## src/rtl/wb_stage_if.sv

```systemverilog
`default_nettype none
// ============================================================================
//  Module      : wb_stage_if
//  Description : MEM-to-WB bundle and register-file write / forwarding port
//                for the writeback stage.
//  Revision    : 1.0  initial release
// ============================================================================
interface wb_stage_if #(
   parameter int DATA_W  = 32,
   parameter int REG_AW  = 5,
   parameter int NUM_SRC = 4,
   parameter int SEL_W   = (NUM_SRC > 1) ? $clog2(NUM_SRC) : 1,
   parameter int LANE_W  = $clog2(DATA_W / 8)
);
   // MEM stage -> WB stage
   logic                      m_valid;
   logic                      m_wreg;
   logic [REG_AW-1:0]         m_rd;
   logic [SEL_W-1:0]          m_sel;
   logic [NUM_SRC*DATA_W-1:0] m_src;
   logic [1:0]                m_ld_size;
   logic                      m_ld_uns;
   logic [LANE_W-1:0]         m_addr_lo;
   logic                      wb_stall;
   logic                      wb_flush;
   // WB stage -> register file / forwarding bus / status
   logic                      rf_we;
   logic [REG_AW-1:0]         rf_wa;
   logic [DATA_W-1:0]         rf_wd;
   logic                      w_valid;
   logic                      err;
   logic [31:0]               retired;

   modport master (
      output m_valid, m_wreg, m_rd, m_sel, m_src, m_ld_size, m_ld_uns,
             m_addr_lo, wb_stall, wb_flush,
      input  rf_we, rf_wa, rf_wd, w_valid, err, retired
   );

   modport slave (
      input  m_valid, m_wreg, m_rd, m_sel, m_src, m_ld_size, m_ld_uns,
             m_addr_lo, wb_stall, wb_flush,
      output rf_we, rf_wa, rf_wd, w_valid, err, retired
   );
endinterface
`default_nettype wire

```

## src/rtl/wb_stage.sv

```systemverilog
`default_nettype none
// ============================================================================
//  Module      : wb_stage
//  Description : MEM/WB pipeline register, N-source writeback select, load
//                lane extraction with sign/zero extension, single-fire
//                register-file write, sticky error flag and retire counter.
//  Revision    : 1.0  initial release
// ============================================================================
module wb_stage #(
   parameter int DATA_W  = 32,
   parameter int REG_AW  = 5,
   parameter int NUM_SRC = 4,
   parameter int SEL_W   = (NUM_SRC > 1) ? $clog2(NUM_SRC) : 1,
   parameter int LANE_W  = $clog2(DATA_W / 8)
) (
   input  wire logic clk,
   input  wire logic rst_n,
   wb_stage_if.slave bus
);

   localparam logic [SEL_W-1:0] c_SEL_LOAD = SEL_W'(1);

   // WB pipeline register
   logic                r_valid;
   logic                r_wreg;
   logic [REG_AW-1:0]   r_rd;
   logic [SEL_W-1:0]    r_sel;
   logic                r_bad;
   logic [DATA_W-1:0]   r_word;
   logic [1:0]          r_ld_size;
   logic                r_ld_uns;
   logic [LANE_W-1:0]   r_addr_lo;
   logic                r_fired;
   logic                r_err;
   logic [31:0]         r_retired;

   logic [31:0]         w_sel_ext;
   logic                w_sel_bad;
   logic [DATA_W-1:0]   w_src_word;
   logic                w_first;
   logic                w_is_load;
   logic                w_misal;
   logic [DATA_W-1:0]   w_shift_b;
   logic [DATA_W-1:0]   w_shift_h;
   logic [DATA_W-1:0]   w_wd;

   assign w_sel_ext = 32'(bus.m_sel);
   assign w_sel_bad = (w_sel_ext >= 32'(NUM_SRC));

   // Pick the addressed source word; an out-of-range index yields zero
   always_comb begin
      w_src_word = '0;
      for (int i = 0; i < NUM_SRC; i++) begin
         if (w_sel_ext == 32'(i)) begin
            w_src_word = bus.m_src[i*DATA_W +: DATA_W];
         end
      end
   end

   // A resident instruction gets exactly one "first" cycle; stall afterwards only holds it
   assign w_first   = r_valid & ~r_fired;
   assign w_is_load = (r_sel == c_SEL_LOAD);
   assign w_misal   = w_is_load &
                      (((r_ld_size == 2'b01) & r_addr_lo[0]) |
                       (r_ld_size[1] & (r_addr_lo != '0)));

   assign w_shift_b = r_word >> {r_addr_lo, 3'b000};
   assign w_shift_h = r_word >> {r_addr_lo[LANE_W-1:1], 4'b0000};

   // Load lane extraction; non-load sources pass straight through
   always_comb begin
      w_wd = r_word;
      if (w_is_load) begin
         case (r_ld_size)
            2'b00:   w_wd = {{(DATA_W-8){w_shift_b[7] & ~r_ld_uns}}, w_shift_b[7:0]};
            2'b01:   w_wd = {{(DATA_W-16){w_shift_h[15] & ~r_ld_uns}}, w_shift_h[15:0]};
            default: w_wd = r_word;
         endcase
      end
   end

   // WB register: reset > flush > stall (hold, mark fired) > capture
   always_ff @(posedge clk) begin
      if (!rst_n) begin
         r_valid   <= 1'b0;
         r_wreg    <= 1'b0;
         r_rd      <= '0;
         r_sel     <= '0;
         r_bad     <= 1'b0;
         r_word    <= '0;
         r_ld_size <= 2'b00;
         r_ld_uns  <= 1'b0;
         r_addr_lo <= '0;
         r_fired   <= 1'b0;
      end else if (bus.wb_flush) begin
         r_valid   <= 1'b0;
         r_fired   <= 1'b0;
      end else if (bus.wb_stall) begin
         r_fired   <= r_fired | r_valid;
      end else begin
         r_valid   <= bus.m_valid;
         r_wreg    <= bus.m_wreg;
         r_rd      <= bus.m_rd;
         r_sel     <= bus.m_sel;
         r_bad     <= w_sel_bad;
         r_word    <= w_src_word;
         r_ld_size <= bus.m_ld_size;
         r_ld_uns  <= bus.m_ld_uns;
         r_addr_lo <= bus.m_addr_lo;
         r_fired   <= 1'b0;
      end
   end

   // Sticky error: bad source index or misaligned load seen when the instruction fires
   always_ff @(posedge clk) begin
      if (!rst_n) begin
         r_err <= 1'b0;
      end else if (w_first & (r_bad | w_misal)) begin
         r_err <= 1'b1;
      end
   end

   // Retire counter advances once per resident instruction, wrapping naturally
   always_ff @(posedge clk) begin
      if (!rst_n) begin
         r_retired <= '0;
      end else if (w_first) begin
         r_retired <= r_retired + 32'd1;
      end
   end

   assign bus.rf_we   = w_first & r_wreg & (r_rd != '0) & ~w_misal;
   assign bus.rf_wa   = r_rd;
   assign bus.rf_wd   = w_wd;
   assign bus.w_valid = r_valid;
   assign bus.err     = r_err;
   assign bus.retired = r_retired;

endmodule
`default_nettype wire
```

## src/flat_wrapper.sv

```systemverilog
// flat-port wrapper written by rule: the top's interface ports become plain ports
module wb_stage_flat 
#(
   parameter int DATA_W  = 32,
   parameter int REG_AW  = 5,
   parameter int NUM_SRC = 4,
   parameter int SEL_W   = (NUM_SRC > 1) ? $clog2(NUM_SRC) : 1,
   parameter int LANE_W  = $clog2(DATA_W / 8)
)
  (clk, rst_n, bus_m_valid, bus_m_wreg, bus_m_rd, bus_m_sel, bus_m_src, bus_m_ld_size, bus_m_ld_uns, bus_m_addr_lo, bus_wb_stall, bus_wb_flush, bus_rf_we, bus_rf_wa, bus_rf_wd, bus_w_valid, bus_err, bus_retired);
  wb_stage_if #(.DATA_W(DATA_W), .REG_AW(REG_AW), .NUM_SRC(NUM_SRC), .SEL_W(SEL_W), .LANE_W(LANE_W)) bus_i ();
  input  wire logic clk;
  input  wire logic rst_n;
  input wire logic [$bits(bus_i.m_valid)-1:0] bus_m_valid;
  input wire logic [$bits(bus_i.m_wreg)-1:0] bus_m_wreg;
  input wire logic [$bits(bus_i.m_rd)-1:0] bus_m_rd;
  input wire logic [$bits(bus_i.m_sel)-1:0] bus_m_sel;
  input wire logic [$bits(bus_i.m_src)-1:0] bus_m_src;
  input wire logic [$bits(bus_i.m_ld_size)-1:0] bus_m_ld_size;
  input wire logic [$bits(bus_i.m_ld_uns)-1:0] bus_m_ld_uns;
  input wire logic [$bits(bus_i.m_addr_lo)-1:0] bus_m_addr_lo;
  input wire logic [$bits(bus_i.wb_stall)-1:0] bus_wb_stall;
  input wire logic [$bits(bus_i.wb_flush)-1:0] bus_wb_flush;
  output wire logic [$bits(bus_i.rf_we)-1:0] bus_rf_we;
  output wire logic [$bits(bus_i.rf_wa)-1:0] bus_rf_wa;
  output wire logic [$bits(bus_i.rf_wd)-1:0] bus_rf_wd;
  output wire logic [$bits(bus_i.w_valid)-1:0] bus_w_valid;
  output wire logic [$bits(bus_i.err)-1:0] bus_err;
  output wire logic [$bits(bus_i.retired)-1:0] bus_retired;
  assign bus_i.m_valid = bus_m_valid;
  assign bus_i.m_wreg = bus_m_wreg;
  assign bus_i.m_rd = bus_m_rd;
  assign bus_i.m_sel = bus_m_sel;
  assign bus_i.m_src = bus_m_src;
  assign bus_i.m_ld_size = bus_m_ld_size;
  assign bus_i.m_ld_uns = bus_m_ld_uns;
  assign bus_i.m_addr_lo = bus_m_addr_lo;
  assign bus_i.wb_stall = bus_wb_stall;
  assign bus_i.wb_flush = bus_wb_flush;
  assign bus_rf_we = bus_i.rf_we;
  assign bus_rf_wa = bus_i.rf_wa;
  assign bus_rf_wd = bus_i.rf_wd;
  assign bus_w_valid = bus_i.w_valid;
  assign bus_err = bus_i.err;
  assign bus_retired = bus_i.retired;
  wb_stage #(.DATA_W(DATA_W), .REG_AW(REG_AW), .NUM_SRC(NUM_SRC), .SEL_W(SEL_W), .LANE_W(LANE_W)) u_core (.clk(clk), .rst_n(rst_n), .bus(bus_i));
endmodule
```

## config.mk

```make
export PLATFORM = ihp-sg13g2
export DESIGN_NAME = wb_stage_flat
export DESIGN_NICKNAME = d
export VERILOG_FILES = /design/src/rtl/wb_stage_if.sv /design/src/rtl/wb_stage.sv /design/src/flat_wrapper.sv
export SDC_FILE = /design/constraint.sdc
export NUM_CORES = 1
export LEC_CHECK = 0
export BUFFER_PORTS_ARGS = -buffer_cell sg13g2_buf_1
export CAP_MARGIN = 30
export CORE_AREA = 18 18 156 159
export CTS_CLUSTER_DIAMETER = 150
export DETAILED_ROUTE_END_ITERATION = 12
export DIE_AREA = 0 0 174 177
export PLACE_DENSITY = 0.81
export SLEW_MARGIN = 20
export SYNTH_ARGS = -nofsm -noshare
export SYNTH_HDL_FRONTEND = slang
export SYNTH_SLANG_ARGS = --single-unit
export TNS_END_PERCENT = 50
```

## constraint.sdc

```tcl
create_clock -name clk -period 1.5 [get_ports clk]
set_input_delay 0.3 -clock clk [delete_from_list [all_inputs] [get_ports clk]]
set_output_delay 0.3 -clock clk [all_outputs]
set_load 0.01 [all_outputs]
```

==> impl_metrics.toml, run 1 <==
[run_status]
status = "finished, violations left"
violations = "max-fanout violations, negative setup slack"

[pwr]
p_clk_share_pct = 38.7
p_total_w = 0.00586
p_sw_share_pct = 17.1
seqPwrFrac_pct = 51.4
internal-power_w = 0.00486
pwr_density_cell_nw_per_um2 = 454
p_switching_w = 0.00100
p_comb_share_pct = 9.9
p_leak_nw = 479
max-vdd-ir-drop_v = 0.0117

[clock_network]
hold_buffers = 0
clock_sinks = 80
cts-htree-levels = 4
cts_made_buffers = 17
clkTransAtPathRegs_ps = 30
clock_latency_ps = 300
cts_tree = "built"
clockBufferDepth = 2
cts-root-buf = "buf_8"

[floorplan]
die_h_um = 177
rows = 37
ios = 218
dieWidth_um = 174
taps = 0
die-area_sq_um = 30800
core_sq_um = 19300
start_util_pct = 50.0

[detailed_routing]
routed_wl_um = 24100
drcViolationCount = 0
drt_iter0_drc = 354
metal3_length_um = 10300
drt-metal2-wl_um = 13100
wl_metal4_um = 706
routed-via-count = 5275
drt-pass1-iter-count = 4
vias_per_cell = 5.77
drtAntennaViolNets = 0
wl_per_cell_um = 26.3

[finish]
nFillCells = 943
syn2layout_area_growth_pct = 34.1
final_cell_mix = "259 x buf_1, 80 x tiehi, 75 x o21ai_1"
drive_gt1_share_pct = 9.18
nets = 1063
insertedDiodeCount = 0
layout_commonest_cell = "buf_1"

[yosys]
synth_warnings = 1
seq_area_frac_synth_pct = 40.7
synth-main-ff-cell = "dfrbpq_1"
synth.avg_cell_area_sq_um = 16.8
yosysUniqueCellTypes = 34
synth_cells = 572
netlist_area_sq_um = 9630
ys_seq_elements = 80

[critical_path]
arrival_ps = 1270
crit_chain = "mux2_1 -> nand3b_1 -> a21oi_2 -> buf_8 -> a21o_1 -> buf_2"
max_stage_delay_ps = 210
crit_path_end_kind = "output port"
critPathKind = "reg2out"
timing.critical_path.fanout_max = 8
cp_slowest_cell = "dfrbpq_2"
setup.worst_path.start_class = "flop"
required_ps = 1200

[timing]
drv_fanout = 1
relSlewSlack_pct = 87.2
fin_worst_hold_slack_ps = 179
worst_slack_ps = -67.3
timing.fmax_mhz = 638
drv_slew = 0
rsz0062_at_grt = "yes"
tightest_slew_ps = 321
finalHoldViolCount = 0
fin_crit_sh_pct = 104
setup_viol = 15
skew_ps = 10.9
period_needed_ps = 1570

[worst_hold_path]
hold_class = "in2reg"

[job]
cap_violations = 0

[global_route]
grt_pass1_wl_um = 36100
grt_usage_pct = 10.3
grt_start_max_net_pins = 17
grt.overflow.total = 0
grt_pass1_vias = 5371
antenna_found_initial = 0

[placement]
io_buffers = 217
place_hpwl_um = 19800
gp_congestion = 0.621
pre_cts_ws_ps = 147
-- layer usage --
layer   share of wire [%]  vias up  track usage, %
Metal5                  0        -               0
Metal4                2.9        2           0.149
Metal3                 43      150            15.7
Metal2                 54     2361            26.8
Metal1                  -     2762               -
-- kinds of logic after synthesis --
family	after synthesis	share of synthesized area, %
compound gates	158	15.7
other cells	1	0.0754
flops	80	40.7
mux	64	18.9
simple gates	195	17.9
xor+xnor	8	1.21
buf+inv	66	5.60
-- worst max-delay path: cells and delay by family, from the launching register on --
| family | cells | cell delay (ps) |
|---|---|---|
| multiplexers | 1 | 150 |
| AND/OR/NAND/NOR | 1 | 130 |
| AO/OA/AOI/OAI | 2 | 270 |
| flip-flops | 1 | 210 |
| buffers and inverters | 2 | 230 |
-- cell type report --
class | instances | area (sq um) | area share [%]
multi-input cells | 425 | 5190 | 40.2
clock buffers | 17 | 749 | 5.80
repair buffers | 303 | 2410 | 18.6
inverters | 10 | 56.2 | 0.435
tie cells | 80 | 581 | 4.50
flip-flops and latches | 80 | 3930 | 30.4
-- repair_timing --
item	CTS	global route
endpoints found under the hold margin	0	0
setup buffers	5	6
pin swaps	2	13
setup endpoints to repair	33	32
gates resized for setup	37	23
-- per-stage QoR --
step                cells  utilization [%]  setup TNS [ps]  cell area [sq um]
global route          915             67.0           -2130              12900
CTS                   909             66.5            -408              12800
floorplan             651                -               0              10200
finish                915             67.0            -457              12900
detailed placement    887             61.9               0              11900
global placement      887             61.9               0              11900
-- power by group through the flow --
| stage | combinational, W | sequential, W | clock [W] |
|---|---|---|---|
| after floorplan | 0.000348 | 0.00301 | 0 |
| after global placement | 0.000535 | 0.00303 | 0 |
| after detailed placement | 0.000546 | 0.00303 | 0 |
| after CTS | 0.000561 | 0.00301 | 0.00230 |
| after global routing | 0.000636 | 0.00301 | 0.00238 |
| final | 0.000582 | 0.00301 | 0.00227 |
-- flip-flops by register name, indices dropped and copies added, names as in the netlist --
register	cells
u_core.r_addr_lo	2
u_core.r_word	32
u_core.bus.err	1
u_core.bus.rf_wa	5
u_core.bus.w_valid	1
u_core.r_ld_size	2
u_core.r_ld_uns	1
u_core.r_sel	2
u_core.bus.retired	32
u_core.r_wreg	1
u_core.r_fired	1
-- cells in the mapped netlist (6+ instances only) --
cell type  number  share of area [%]
a21o_1         16                2.1
nand2_1        75                5.7
nand4_1         9                1.0
buf_4           6               0.90
dfrbpq_1       80                 41
mux2_1         31                5.8
inv_1          10               0.57
nand3_1         7               0.66
and2_1         25                2.4
o21ai_1        75                7.1
and4_1          6               0.90
nor2_1         29                2.2
a21oi_1        59                5.6
buf_2          10               0.94
a22oi_1         7               0.79
buf_1          39                2.9
nor3_1          9               0.85
nor4_1          8               0.90
mux4_1         33                 13
-- worst paths after layout --
check / depth (start not counted) / endpoint / startpoint / slack [ps]
worst max-delay path: 6 / bus_rf_wd[24] / u_core.r_addr_lo[1] / -70
worst min register to register: 2 / u_core.bus.err / u_core.bus.err / 300
worst min-delay path: 3 / u_core.r_ld_size[1] / bus_m_ld_size[1] / 180
worst max register to register: 5 / u_core.bus.retired[16] / u_core.bus.retired[11] / 220
Power figures use the tool's default switching activity.
==> run 2: changes to the inputs <==
--- a/config.mk
+++ b/config.mk
@@ -5,13 +5,14 @@
 export SDC_FILE = /design/constraint.sdc
 export NUM_CORES = 1
 export LEC_CHECK = 0
-export BUFFER_PORTS_ARGS = -buffer_cell sg13g2_buf_1
+export BUFFER_PORTS_ARGS = -buffer_cell sg13g2_buf_2
 export CAP_MARGIN = 30
-export CORE_AREA = 18 18 156 159
+export CORE_AREA = 18 18 177 140
 export CTS_CLUSTER_DIAMETER = 150
 export DETAILED_ROUTE_END_ITERATION = 12
-export DIE_AREA = 0 0 174 177
-export PLACE_DENSITY = 0.81
+export DIE_AREA = 0 0 195 158
+export PLACE_DENSITY = 0.82
+export RECOVER_POWER = 100
 export SLEW_MARGIN = 20
 export SYNTH_ARGS = -nofsm -noshare
 export SYNTH_HDL_FRONTEND = slang
==> impl_metrics.toml, run 2 (synthesized netlist as in run 1, its figures left out) <==
[global_route]
grt_start_max_net_pins = 17
grt_usage_pct = 11.1
grt_pass1_wl_um = 39100
grt.overflow.total = 0
grt_pass1_vias = 5656
antenna_found_initial = 0

[critical_path]
reg2reg_to = "u_core.bus.retired[30]"
reg2reg_depth = 5
max_stage_delay_ps = 210
critPathKind = "reg2out"
timing.critical_path.fanout_max = 6
cp_slowest_cell = "dfrbpq_2"
arrival_ps = 1240
crit_chain = "buf_1 -> mux4_1 -> nand2_2 -> a21oi_2 -> buf_2 -> a21o_1 -> buf_2"
r2r-start = "u_core.bus.w_valid"
setup.worst_path.start_class = "flop"
cp_num_buf_inv = 3
crit_family = "buffers and inverters"
crit_path_end_kind = "output port"
crit_cells = 7
required_ps = 1200
crit_path_frequent_cell = "buf_2"
r2r_slack_ps = 120
cp-startpoint = "u_core.r_addr_lo[1]"

[finish]
layout_commonest_cell = "buf_2"
insertedDiodeCount = 0
final_area_sq_um = 13100
final_cell_mix = "185 x buf_2, 111 x buf_1, 80 x tiehi"
nets = 1061
multiInputGateArea_sq_um = 5190
drive_gt1_share_pct = 25.0
nFillCells = 923
syn2layout_area_growth_pct = 35.9
regArea_sq_um = 3930

[timing]
fin_crit_sh_pct = 102
rsz0062_at_grt = "yes"
setup_viol = 17
tightest_slew_ps = 303
drv_fanout = 1
fin_worst_hold_slack_ps = 183
timing.fmax_mhz = 651
skew_ps = 7.45
worst_slack_ps = -37.0
finalHoldViolCount = 0
drv_slew = 0
relSlewSlack_pct = 87.9
period_needed_ps = 1540

[detailed_routing]
vias_per_cell = 5.88
drt_iter0_drc = 340
drt-pass1-iter-count = 5
routed-via-count = 5373
routed_wl_um = 25800
wl_per_cell_um = 28.3
drtAntennaViolNets = 0
drcViolationCount = 0

[clock_network]
cts-htree-levels = 4
clock_latency_ps = 290
clock_sinks = 80
hold_buffers = 0
cts_tree = "built"
cts-root-buf = "buf_8"
cts_made_buffers = 17
clkTransAtPathRegs_ps = 30
clockBufferDepth = 2

[worst_hold_path]
hold_path_depth = 3
holdPathEnd = "u_core.bus.rf_wa[1]"
hold_class = "in2reg"
hold_start = "bus_m_rd[1]"

[floorplan]
rows = 32
die_h_um = 158
die-area_sq_um = 30800
dieWidth_um = 195
core_sq_um = 19200
taps = 0
ios = 218
start_util_pct = 50.3

[pwr]
p_switching_w = 0.00102
max-vdd-ir-drop_v = 0.00592
internal-power_w = 0.00488
p_sw_share_pct = 17.3
pwr_density_cell_nw_per_um2 = 451
p_leak_nw = 470
seqPwrFrac_pct = 51.0
p_comb_share_pct = 10.5
p_clk_share_pct = 38.5

[run_status]
status = "finished, violations left"
violations = "max-fanout violations, negative setup slack"

[placement]
place_hpwl_um = 21200
io_buffers = 217
gp_congestion = 0.627
placed_cell_area_sq_um = 12200

[job]
cap_violations = 0
[run 2: final cells by class]
class / count / share of cell area (%)
clock buffers: 17 / 5.72
inverters: 10 / 0.416
tie cells: 80 / 4.44
flip-flops and latches: 80 / 30.0
multi-input cells: 425 / 39.7
repair buffers: 301 / 19.7
[run 2: routing by layer]
metal	up-vias	routed length, um	global-route usage, %	share of wire, %
Metal1	2754	-	-	-
Metal2	2464	13700	28.9	53
Metal3	155	11400	17.0	44
Metal4	0	783	0.136	3.0
Metal5	-	0	0	0
[run 2: timing repair]
item,CTS,global route
setup buffers,10,3
setup endpoints to repair,33,33
gates resized for setup,18,13
pin swaps,1,11
[run 2: through the flow]
stage / setup WS (ps) / std cells / setup TNS (ps) / power, W / util, %
2_1_floorplan: 309 / 651 / 0 / 0.00336 / -
3_3_place_gp: 200 / 883 / 0 / 0.00361 / 63.9
3_5_place_dp: 137 / 883 / 0 / 0.00363 / 63.9
4_1_cts: -17.9 / 910 / -91.2 / 0.00592 / 68.5
5_1_grt: -107 / 913 / -2100 / 0.00607 / 68.3
6_report: -37.0 / 913 / -188 / 0.00591 / 68.3
[run 2: how the worst max path moves through the flow]
stage,slack (ps),to
2_1_floorplan,310,bus_rf_wd[0]
3_3_place_gp,200,bus_rf_wd[18]
3_5_place_dp,140,bus_rf_wd[16]
4_1_cts,-20,bus_rf_wd[15]
5_1_grt,-110,bus_rf_wd[28]
6_report,-40,bus_rf_wd[28]
[run 2: power by group through the flow]
stage	logic [W]	clock network (W)	registers, W
after floorplan	0.000348	0	0.00301
after global placement	0.000580	0	0.00303
after detailed placement	0.000599	0	0.00303
after CTS	0.000612	0.00230	0.00301
after global routing	0.000672	0.00239	0.00302
final	0.000621	0.00228	0.00301
[run 2: worst reg2reg max path, stage by stage, from the launching register on]
cell and delay [ps]:
dfrbpq_1 200, nor2b_1 240, buf_2 180, nand2_1 210, nor4_1 240, mux2_1 200
